--- src/rtl/hdb3_vb_insert.sv ---
// hdb3_vb_insert
//   HDB3 substitution stage. Converts a serial NRZ stream into 2-bit codes
//   (00 zero, 01 mark, 10 B, 11 V). A V is placed on the (N+1)th consecutive
//   zero. When an even number of marks has been sent since the last V, the first
//   zero of that run is rewritten as B. The rewrite needs an (N+1)-deep code
//   delay line: the first zero is still in flight when its V is generated.
// Ports
//   clk          rising-edge clock
//   rst_n        asynchronous active-low reset
//   data_en      1 = data_in valid; 0 = every register holds
//   data_in      NRZ input bit
//   data_out_b   substituted code (feeds change_pole.data_in_b)
//   data_out_vld code on data_out_b was derived from real input
module hdb3_vb_insert #(
  parameter int N = 3
) (
  input  logic       clk,
  input  logic       rst_n,
  input  logic       data_en,
  input  logic       data_in,
  output logic [1:0] data_out_b,
  output logic       data_out_vld
);

  localparam int CW = $clog2(N + 1);

  logic [N:0][1:0] code_pipe;
  logic [N:0]      vld_pipe;
  logic [CW-1:0]   zero_cnt;
  logic            par;        // 1 = odd number of marks since last V / reset

  logic [1:0]      new_code;
  logic            run_end;
  logic [CW-1:0]   zero_cnt_nxt;
  logic            par_nxt;

  always_comb begin
    new_code     = 2'b00;
    run_end      = 1'b0;
    zero_cnt_nxt = zero_cnt;
    par_nxt      = par;
    if (data_in) begin
      new_code     = 2'b01;
      zero_cnt_nxt = '0;
      par_nxt      = ~par;
    end else if (zero_cnt == CW'(N)) begin
      new_code     = 2'b11;
      run_end      = 1'b1;
      zero_cnt_nxt = '0;
      par_nxt      = 1'b0;
    end else begin
      zero_cnt_nxt = zero_cnt + 1'b1;
    end
  end

  always_ff @(posedge clk or negedge rst_n) begin
    if (!rst_n) begin
      code_pipe <= '0;
      vld_pipe  <= '0;
      zero_cnt  <= '0;
      par       <= 1'b0;
    end else if (data_en) begin
      code_pipe[0] <= new_code;
      for (int i = 1; i <= N; i++)
        code_pipe[i] <= code_pipe[i-1];
      vld_pipe <= {vld_pipe[N-1:0], 1'b1};
      zero_cnt <= zero_cnt_nxt;
      par      <= par_nxt;
      // On the edge the V enters, stage N-1 holds the first zero of the run;
      // with even parity it lands in the output stage as B instead.
      if (run_end && !par)
        code_pipe[N] <= 2'b10;
    end
  end

  assign data_out_b   = code_pipe[N];
  assign data_out_vld = vld_pipe[N];

endmodule

--- config.mk ---
export PLATFORM = ihp-sg13g2
export DESIGN_NAME = hdb3_vb_insert
export DESIGN_NICKNAME = d
export VERILOG_FILES = /design/src/rtl/hdb3_vb_insert.sv
export SDC_FILE = /design/constraint.sdc
export NUM_CORES = 1
export LEC_CHECK = 0
export ABC_CLOCK_PERIOD_IN_PS = 1800
export BUFFER_PORTS_ARGS = -buffer_cell sg13g2_buf_2
export CORE_AREA = 22 22 85 88
export DETAILED_ROUTE_END_ITERATION = 16
export DIE_AREA = 0 0 107 110
export SETUP_SLACK_MARGIN = 0.4
export SLEW_MARGIN = 0
export SYNTH_ARGS = -nofsm -noshare
export SYNTH_HDL_FRONTEND = slang
export SYNTH_SLANG_ARGS = --single-unit
--- constraint.sdc ---
create_clock -name clk -period 1.8 [get_ports clk]
set_input_delay 0.27 -clock clk [delete_from_list [all_inputs] [get_ports clk]]
set_output_delay 0.27 -clock clk [all_outputs]
set_load 0.01 [all_outputs]
# After elaboration in Yosys (flattened, before gate mapping)
# Cells that the tools add are included.
# classes
addsub,1
mux,9
n_eq_ne,1
n_bitwise,1
n_reduce_logical,4
# ops
op,n
$mux W2,5
$mux W1,4
$add A2 B1 Y2 const B,1
$eq A2 B2 Y1 const B,1
$reduce_and A2 Y1,1
$reduce_bool A2 Y1,1
$logic_and A1 B1 Y1,1
$logic_not A1 Y1,1
$not A1 Y1,1
# word_totals
ff_bits,15
out_inout_bits,3
inputBits,4

# Longest topological paths before layout
# Gate-level depths: netlist (run 1).
# logic_depth
depth_word,5
depth_mapped,4
ltp_nobuf,3

# Worst setup path after synthesis (run 1)
# Ideal clock, no wire load.
# synth_timing
path_type,input to register
startpoint,input data_en
endpoint,register code_pipe[0] in the netlist's numbering
stages,3
n_path_buf,2
slack_ns,1.122
arrival_ns,0.556
path_cell_list,buf_8 buf_8 mux2_1
# synth_lines
item,line,text
from (decl),19,"input logic data_en,"
"to (signal, indexed assignment)",65,code_pipe[i] <= code_pipe[i-1];
to (decl),27,logic [N:0][1:0] code_pipe;
# No word-level cell between the ends.

# Worst setup path after layout (run 1)
# layout_timing
startpoint,"register code_pipe, in the netlist data_out_b[1]"
endpoint,output data_out_b[1]
# layout_lines
item,line,text
to (decl),21,"output logic [1:0] data_out_b,"
# No word-level cell between the ends.

==> results of run 1 <==
==> per-stage QoR <==
stage          total power [mW]  utilization  worst slack [ns]  std cells
2_1_floorplan             0.526            -              1.12         49
3_3_place_gp              0.538        0.289             0.954         55
3_5_place_dp              0.540        0.289             0.915         55
4_1_cts                   0.665        0.302              1.05         61
5_1_grt                   0.685        0.302              1.03         61
6_report                  0.660        0.302              1.08         61
==> routing by layer <==
layer	vias to the layer above	track usage	part of all wire
Metal1	198	-	-
Metal2	159	0.0421	0.47
Metal3	0	0.0404	0.53
Metal4	0	0	0
Metal5	-	0	0
==> registers in the layout (all words and copies together), names as in the netlist <==
register    count
code_pipe       6
data_out_b      2
par             1
vld_pipe        4
zero_cnt        2
==> layout by cell type, fill, tap and decap left out <==
cell	count
nand2_1	1
mux2_1	8
o21ai_1	4
nor2_1	1
and2_1	2
inv_1	1
buf_2	11
dfrbpq_1	15
buf_1	4
or3_1	1
nand2_2	1
a21oi_1	3
nand2b_1	5
a21o_1	1
or2_1	1
nor2b_1	2
==> how the worst max path moves through the flow <==
stage          cells after the start  slack, ns     startpoint            end
2_1_floorplan                      3       1.12        data_en   code_pipe[0]
3_3_place_gp                       3       0.95        data_en    vld_pipe[3]
3_5_place_dp                       3       0.91        data_en    vld_pipe[3]
4_1_cts                            1       1.05  data_out_b[1]  data_out_b[1]
5_1_grt                            1       1.03  data_out_b[1]  data_out_b[1]
6_report                           1       1.08  data_out_b[1]  data_out_b[1]
==> final cells by class <==
type | instances | area, sq um | share of cell area
sequential | 15 | 735 | 0.603
clock buffer | 5 | 45.4 | 0.0372
timing repair buffer | 10 | 83.5 | 0.0685
clock inverter | 1 | 5.44 | 0.00446
multi-input combinational | 30 | 350 | 0.287
==> power by group through the flow <==
stage | clock network (mW) | registers, mW | logic (mW)
floorplan | 0 | 0.487 | 0.0386
global placement | 0 | 0.491 | 0.0469
detailed placement | 0 | 0.492 | 0.0486
CTS | 0.130 | 0.486 | 0.0490
global route | 0.143 | 0.488 | 0.0539
finish | 0.126 | 0.486 | 0.0478
==> cell families (layout without fill, tap and decap cells) <==
| logic type | Yosys count | in the layout | share of synthesized area |
|---|---|---|---|
| DFF | 15 | 15 | 0.641 |
| and+or+nand+nor | 14 | 14 | 0.112 |
| AOI/OAI and AO/OA | 8 | 8 | 0.0665 |
| muxes | 8 | 8 | 0.127 |
| buffers and inverters | 4 | 16 | 0.0538 |
==> impl_metrics.csv, run 1 <==
group,metric,value,unit
timing,rsz0062_at_grt,"no",
pwr,seq_power_share,0.736,
timing,tightest_slew,0.197,ns
logic_synthesis,synth.cells.most_frequent,"15 x dfrbpq_1, 8 x mux2_1, 5 x nand2b_1",
placement,place_area,1170,sq um
floorplanning,nWellTaps,0,
grt,grt_max_degree,9,
detailed_routing,avgViaCountPerCell,5.85,
timing,fin_crit,0.723,ns
floorplanning,die_y,110,um
pwr,leakagePower,181,nW
timing,drv_slew,0,
detailed_routing,wl_metal2,689,um
logic_synthesis,synth.top_cell.area_share,0.641,
cts,cts_setup_buffers,0,
detailed_routing,wire_per_inst,24.1,um
setup_path,r2r_slack,1.09,ns
timing,finalHoldViolCount,0,
pwr,p_int,0.557,mW
detailed_routing,num_vias,357,
setup_path,worst-path-buf-inv,1,
setup_path,cp_top_family,"flip-flops",
pwr,netSwitchingPower,0.103,mW
floorplanning,core_area,4040,sq um
placement,port_buffers,6,
pwr,p_comb_frac,0.072,
min_path,min_path_type,"input port to asynchronous set/reset pin",
setup_path,rr_endpoint,"data_out_b[0]",
setup_path,worst_ep_required_time,1.53,ns
logic_synthesis,yosysWarnings,1,
grt,grtUsageTotal,0.0207,
pwr,cellPowerDensity,541,nW/um^2
setup_path,rr_startpoint,"zero_cnt[0]",
pwr,vdd_drop_max,1810,uV
grt,grt_pass1_wl,2480,um
cts,cts_resized,0,
outcome,status,"complete, no violations",
detailed_routing,drtPass1Iterations,2,
setup_path,cp.arrival,0.45,ns
logic_synthesis,syn_inst,49,
timing,slew_headroom,0.921,
detailed_routing,initialDrtViolationCount,19,
cells_and_area,fillerInstances,275,
grt,antenna_found_initial,0,
setup_path,endpoint_kind,"primary output",
timing,fmax,1.38,GHz
placement,dp_hpwl,1100,um
job,cap_violations,0,
logic_synthesis,synth_most_common_cell,"dfrbpq_1",
cts,cts_sinks,15,
floorplanning,die_w,107,um
cts,h-tree-depth,2,
logic_synthesis,ys_seq_area_frac,0.641,
cells_and_area,diodes,0,
logic_synthesis,synth_area_leaders,"dfrbpq_1 64%, mux2_1 13%, buf_8 4.1%, nand2b_1 4.0%, o21ai_1 3.2%",
detailed_routing,drtAntennaViolNets,0,
cts,cts_buffers,5,
setup_path,worst-path-max-fanout,2,
setup_path,start_kind,"flop",
logic_synthesis,synth.largest_area_cell,"dfrbpq_1",
timing,finClkSkew,0.00332,ns
logic_synthesis,ys_seq_elements,15,
timing,min_period_over_period,0.402,
cts,hold_buffers,0,
logic_synthesis,synth_nets,53,
timing,drv_fanout,0,
setup_path,ff2ff_path_depth,3,
floorplanning,io_pins,7,
cells_and_area,nNetsFinal,66,
detailed_routing,wirelength,1470,um
grt,overflow,0,
cts,path_clk_slew,0.05,ns
pwr,switching_share,0.155,
detailed_routing,drc,0,
timing,report.final.setup_viol,0,
placement,globalplace.congestion,0.467,
setup_path,critical_path.max_stage_delay,0.19,ns
timing,tns,0,ns
setup_path,path_class,"flop to primary output",
timing,hold_ws,0.293,ns
cells_and_area,layout-drive-gt1-share,0.197,
cts,cts_root_buf,"buf_2",
detailed_routing,metal3WireLength,783,um
floorplanning,design.die.area,11800,sq um
detailed_routing,wl_metal4,0,um
pwr,clock_power_share,0.191,
grt,grt_pass1_vias,427,
setup_path,crit_chain,"buf_2",
floorplanning,start_util,0.284,
logic_synthesis,syn_area,1150,sq um
cts,cts_tree,"done",
floorplanning,row_count,17,
logic_synthesis,synth_cell_type_count,15,
cells_and_area,design_area,1220,sq um
cts,clockBufferDepth,2,
cts,clk_latency,0.17,ns
logic_synthesis,synth_flop_cell,"dfrbpq_1",
setup_path,critPathSlowestCell,"dfrbpq_1",
cells_and_area,area_growth,6.33,%
logic_synthesis,syn_avg_cell_area,23.4,sq um
(Power assumes the default switching activity.)
==> run 2: changes to the inputs <==
--- a/config.mk
+++ b/config.mk
@@ -5,7 +5,7 @@
 export SDC_FILE = /design/constraint.sdc
 export NUM_CORES = 1
 export LEC_CHECK = 0
-export ABC_CLOCK_PERIOD_IN_PS = 1800
+export ABC_CLOCK_PERIOD_IN_PS = 800
 export BUFFER_PORTS_ARGS = -buffer_cell sg13g2_buf_2
 export CORE_AREA = 22 22 85 88
 export DETAILED_ROUTE_END_ITERATION = 16
==> constraint.sdc (replaced) <==
create_clock -name clk -period 0.8 [get_ports clk]
set_input_delay 0.12 -clock clk [delete_from_list [all_inputs] [get_ports clk]]
set_output_delay 0.12 -clock clk [all_outputs]
set_load 0.01 [all_outputs]
==> run 2 against run 1 <==
Via count increased by 9.5%. Wire length rose by 4.7%. Sequential cell count did not move. Power is 140% higher. Setup slack worse by 0.90 ns. Global-route usage grew 0.11 points. Clock power grew to 2.6 times the previous value. Cell count grew 11%. Combinational power rose to 2.8 times the previous value. Critical path depth is 2 higher. Hold slack got worse by 0.13 ns. Critical path type is now flop to flop. Largest cell class unchanged. Highest routed layer is now Metal5.
==> impl_metrics.csv, run 2 (synthesis gave the netlist of run 1 again) <==
group,metric,value,unit
cts,path_clk_slew,0.05,ns
timing,finClkSkew,0.00591,ns
timing,worst_slack,0.176,ns
floorplanning,nWellTaps,0,
cts,cts_tree,"done",
setup_path,critPathSlowestCell,"dfrbpq_2",
cells_and_area,layout_commonest_cell,"buf_2",
min_path,min_path_type,"input port to flop",
placement,globalplace.congestion,0.453,
placement,dp_hpwl,1090,um
cells_and_area,fillerInstances,270,
pwr,leakagePower,176,nW
timing,tightest_slew,0.131,ns
setup_path,cp.arrival,0.69,ns
detailed_routing,drtPass1Iterations,3,
timing,min_period_over_period,0.780,
grt,antenna_found_initial,0,
cts,clk_latency,0.18,ns
pwr,switching_share,0.162,
cells_and_area,fin_util,0.326,
detailed_routing,num_vias,391,
detailed_routing,drtAntennaViolNets,0,
timing,tns,0,ns
floorplanning,die_w,107,um
detailed_routing,wire_per_inst,22.7,um
cells_and_area,layout_common_cells,"13 x buf_2, 9 x dfrbpq_1, 8 x mux2_1",
setup_path,worst-path-max-fanout,2,
cells_and_area,multi_input_area,350,sq um
cells_and_area,largest_reg_flops,6,
timing,drv_slew,0,
setup_path,path_class,"flop to flop",
setup_path,crit_chain,"nand2_2, or3_1, a21o_1",
setup_path,critical_path.max_stage_delay,0.20,ns
setup_path,endpoint_kind,"flop",
timing,slew_headroom,0.948,
pwr,clock_power_share,0.210,
cells_and_area,sequential_cell_area,746,sq um
pwr,p_int,1.31,mW
pwr,vdd_drop_max,6820,uV
timing,rsz0062_at_grt,"yes",
setup_path,cp_top_family,"flip-flops",
grt,overflow,0,
detailed_routing,drc,0,
pwr,cellPowerDensity,1180,nW/um^2
floorplanning,row_count,17,
cells_and_area,diodes,0,
floorplanning,start_util,0.284,
pwr,netSwitchingPower,0.253,mW
timing,fmax,1.60,GHz
pwr,p_comb_frac,0.086,
setup_path,start_kind,"flop",
grt,grtUsageTotal,0.0217,
cells_and_area,top_register,"code_pipe",
floorplanning,io_pins,7,
grt,grt_pass1_vias,410,
cells_and_area,nNetsFinal,71,
detailed_routing,wirelength,1540,um
cts,cts_buffers,5,
detailed_routing,initialDrtViolationCount,27,
timing,finalHoldViolCount,0,
floorplanning,die_y,110,um
setup_path,worst-path-buf-inv,0,
timing,report.final.setup_viol,0,
outcome,status,"complete, no violations",
cells_and_area,layout-drive-gt1-share,0.324,
placement,dp_slack,0.141,ns
timing,drv_fanout,0,
cts,cts_sinks,15,
detailed_routing,avgViaCountPerCell,5.75,
pwr,seq_power_share,0.703,
timing,fin_crit,0.624,ns
grt,grt_max_degree,9,
grt,grt_pass1_wl,2640,um
cts,clockBufferDepth,2,
job,cap_violations,0,
floorplanning,design.die.area,11800,sq um
floorplanning,core_area,4040,sq um
cts,h-tree-depth,2,
placement,port_buffers,6,
cells_and_area,area_growth,14.9,%
cells_and_area,reg_top3,"code_pipe (6), vld_pipe (4)",
cts,cts_root_buf,"buf_2",
setup_path,worst_ep_required_time,0.87,ns
==> run 2: cell count changes in the layout (fill, tap and decap cells not counted) <==
cell	before	now
buf_1	4	7
dfrbpq_1	15	9
buf_2	11	13
dfrbpq_2	0	6
buf_8	0	2
==> run 2: what timing repair did <==
item	CTS	global route
resized for setup	2	5
setup endpoints to repair	18	18
gates cloned	0	0
pin swaps	4	3
hold buffers	0	0
setup buffers	5	1
==> run 2: area by class of cell <==
type                            count  area share
Multi-Input combinational cell     30       0.266
Timing Repair Buffer               15       0.118
Clock inverter                      1     0.00413
Sequential cell                    15       0.566
Clock buffer                        7      0.0455
==> run 2: worst paths after layout <==
check | startpoint | endpoint | slack (ns) | cells after the start
max | zero_cnt[0] | data_out_b[0] | 0.18 | 3
min | data_in | par | 0.16 | 3
max reg2reg | zero_cnt[0] | data_out_b[0] | 0.18 | 3
min reg2reg | code_pipe[1] | code_pipe[1] | 0.30 | 2
max in group asynchronous | rst_n | code_pipe[4] | 0.47 | 2
min in group asynchronous | rst_n | vld_pipe[2] | 0.21 | 1
==> run 2: per-layer routing <==
metal	global-route usage	wire length [um]
Metal4	0	20
Metal5	0	3
Metal3	0.0296	600
Metal2	0.0609	917
==> run 2: worst min-delay path, cell delays in order <==
cell     delay (ns)
buf_2          0.08
a21oi_1        0.07
a21oi_1        0.04
==> run 2: power groups by stage <==
| stage | sequential [mW] | combinational, mW | clock, mW |
|---|---|---|---|
| after floorplan | 1.10 | 0.0968 | 0 |
| after global placement | 1.10 | 0.114 | 0 |
| after detailed placement | 1.11 | 0.115 | 0 |
| after CTS | 1.09 | 0.133 | 0.337 |
| after global routing | 1.10 | 0.150 | 0.374 |
| final | 1.10 | 0.134 | 0.328 |
==> run 2: through the flow <==
step                instances  hold slack, ns  cell area [sq um]  total power, mW
global placement           54           0.284               1190             1.22
global route               68           0.161               1320             1.62
CTS                        67           0.153               1300             1.56
floorplan                  49           0.217               1190             1.20
finish                     68           0.161               1320             1.56
detailed placement         54           0.288               1190             1.22
==> run 3: changes to the inputs <==
--- a/config.mk
+++ b/config.mk
@@ -5,6 +5,7 @@
 export SDC_FILE = /design/constraint.sdc
 export NUM_CORES = 1
 export LEC_CHECK = 0
+export ABC_AREA = 1
 export ABC_CLOCK_PERIOD_IN_PS = 800
 export BUFFER_PORTS_ARGS = -buffer_cell sg13g2_buf_2
 export CORE_AREA = 22 22 85 88
==> run 3 against run 2 <==
Final area is 8.4% higher. Fmax grew 4.7%. Count of clock-buffer cells in the layout stayed put. Hold slack worse by 0.0087 ns. Critical path type unchanged. Critical endpoint is now data_out_b[1]. Largest cell class unchanged.
==> impl_metrics.csv, run 3 <==
group,metric,value,unit
logic_synthesis,synth_nets,63,
cells_and_area,fillerInstances,263,
cts,cts_sinks,15,
setup_path,rr_startpoint,"zero_cnt[1]",
cts,clockBufferDepth,2,
floorplanning,die_w,107,um
logic_synthesis,ys_seq_area_frac,0.598,
logic_synthesis,synth_area_leaders,"dfrbpq_1 60%, buf_16 7.4%, mux2_1 5.9%, nand2_1 5.9%, a21oi_1 3.0%",
cells_and_area,largest_reg_flops,6,
grt,overflow,0,
detailed_routing,wl_metal4,22,um
pwr,leakagePower,171,nW
logic_synthesis,syn_inst,59,
min_path,min_path_type,"input port to flop",
detailed_routing,num_vias,437,
timing,slew_headroom,0.954,
grt,grt_max_degree,9,
detailed_routing,wl_metal2,944,um
timing,tns,0,ns
cells_and_area,layout_commonest_cell,"buf_2",
cells_and_area,design_area,1430,sq um
detailed_routing,wirelength,1650,um
placement,place_area,1260,sq um
cells_and_area,diodes,0,
outcome,status,"complete, no violations",
setup_path,path_class,"flop to flop",
cts,h-tree-depth,2,
pwr,total_power,1.63,mW
logic_synthesis,ys_seq_elements,15,
cells_and_area,layout-drive-gt1-share,0.450,
timing,worst_slack,0.204,ns
floorplanning,nWellTaps,0,
timing,finalHoldViolCount,0,
logic_synthesis,synth.cells.most_frequent,"15 x dfrbpq_1, 10 x nand2_1, 5 x nor2_1",
timing,report.final.setup_viol,0,
logic_synthesis,synth.top_cell.area_share,0.598,
cells_and_area,layout_common_cells,"12 x buf_2, 10 x dfrbpq_1, 8 x buf_1",
grt,grtUsageTotal,0.0225,
timing,fmax,1.68,GHz
logic_synthesis,synth_cell_type_count,18,
cts,clk_latency,0.18,ns
placement,dp_slack,0.116,ns
placement,dp_hpwl,1050,um
grt,grt_pass1_wl,2740,um
floorplanning,start_util,0.304,
cts,cts_buffers,5,
cts,cts_tree,"done",
timing,drv_slew,0,
detailed_routing,drtPass1Iterations,4,
timing,drv_fanout,0,
detailed_routing,drc,0,
grt,antenna_found_initial,0,
placement,globalplace.congestion,0.453,
detailed_routing,drtAntennaViolNets,0,
detailed_routing,avgViaCountPerCell,5.46,
logic_synthesis,synth_flop_cell,"dfrbpq_1",
floorplanning,io_pins,7,
setup_path,worst-path-max-fanout,3,
cts,path_clk_slew,0.05,ns
timing,fin_crit,0.596,ns
detailed_routing,initialDrtViolationCount,35,
setup_path,cp.arrival,0.66,ns
setup_path,start_kind,"flop",
floorplanning,design.die.area,11800,sq um
detailed_routing,maxUsedRoutingLayer,"Metal4",
floorplanning,core_area,4040,sq um
cells_and_area,area_growth,16.2,%
min_path,min_from,"data_en",
floorplanning,die_y,110,um
setup_path,endpoint_kind,"flop",
detailed_routing,wire_per_inst,20.6,um
detailed_routing,metal3WireLength,680,um
timing,finClkSkew,0.00726,ns
timing,rsz0062_at_grt,"yes",
cells_and_area,nNetsFinal,83,
logic_synthesis,syn_avg_cell_area,20.8,sq um
grt,grt_pass1_vias,462,
timing,min_period_over_period,0.745,
logic_synthesis,yosysWarnings,1,
logic_synthesis,synth.largest_area_cell,"dfrbpq_1",
logic_synthesis,synth_most_common_cell,"dfrbpq_1",
cells_and_area,reg_top3,"code_pipe (6), vld_pipe (4)",
timing,tightest_slew,0.116,ns
logic_synthesis,syn_area,1230,sq um
placement,port_buffers,6,
pwr,cellPowerDensity,1140,nW/um^2
floorplanning,row_count,17,
pwr,vdd_drop_max,7300,uV
job,cap_violations,0,
cells_and_area,top_register,"code_pipe",
setup_path,crit_start,"zero_cnt[1]",
setup_path,worst_ep_required_time,0.86,ns
cts,cts_root_buf,"buf_2",
==> run 3: changes by cell type in the layout (fill, tap and decap cells not counted), moves of 4 or more <==
cell,change
nand2_1,+6
nor2_2,+4
mux2_1,-4
nand2b_1,-4
==> run 3: cell families after synthesis <==
logic type | Yosys count | share of synthesized area
compound gates | 7 | 0.0591
simple gates | 23 | 0.149
buf+inv | 9 | 0.118
flops | 15 | 0.598
mux | 5 | 0.0753
==> run 3: worst paths after layout <==
kind | endpoint | slack [ns] | depth (start not counted)
max in group asynchronous | vld_pipe[3] | 0.43 | 2
min in group asynchronous | code_pipe[1] | 0.20 | 1
worst min register to register | vld_pipe[0] | 0.29 | 2
worst min-delay path | vld_pipe[0] | 0.15 | 3
worst max-delay path | data_out_b[1] | 0.20 | 4
worst max register to register | data_out_b[1] | 0.20 | 4
==> run 3: routing by layer <==
metal   GRT usage  vias to the layer above
Metal4          0                        0
Metal5          0                        -
Metal3     0.0350                        9
Metal2     0.0572                      189
Metal1          -                      239
==> run 3: critical path, stage by stage (launching register included) <==
cell      delay, ns
dfrbpq_2       0.21
nand2_2        0.07
nor3_2         0.10
nor2b_1        0.05
nor2b_1        0.05
==> run 3: repair_timing <==
item,in CTS,in global routing
pin swaps,6,4
setup buffers,4,3
endpoints found under the setup margin,17,18
hold buffers,0,0
cloned,0,0
resized for setup,8,6
==> run 3: cell type report <==
type / count / area (sq um) / area share
inverter: 5 / 41.7 / 0.0292
clock inverter: 1 / 5.44 / 0.00381
sequential: 15 / 744 / 0.521
clock buffer: 7 / 59.9 / 0.0419
multi-input combinational: 35 / 394 / 0.276
timing repair buffer: 17 / 183 / 0.128
==> run 3: report_power, final <==
group / internal, mW / total, mW / switching, mW
combinational: 0.0929 / 0.174 / 0.0808
sequential: 1.10 / 1.13 / 0.0358
clock: 0.155 / 0.326 / 0.171
==> run 3: metrics by stage <==
stage	std cells	hold slack, ns	util
2_1_floorplan	59	0.217	-
3_3_place_gp	65	0.281	0.311
3_5_place_dp	65	0.286	0.311
4_1_cts	77	0.142	0.344
5_1_grt	80	0.156	0.353
6_report	80	0.152	0.353
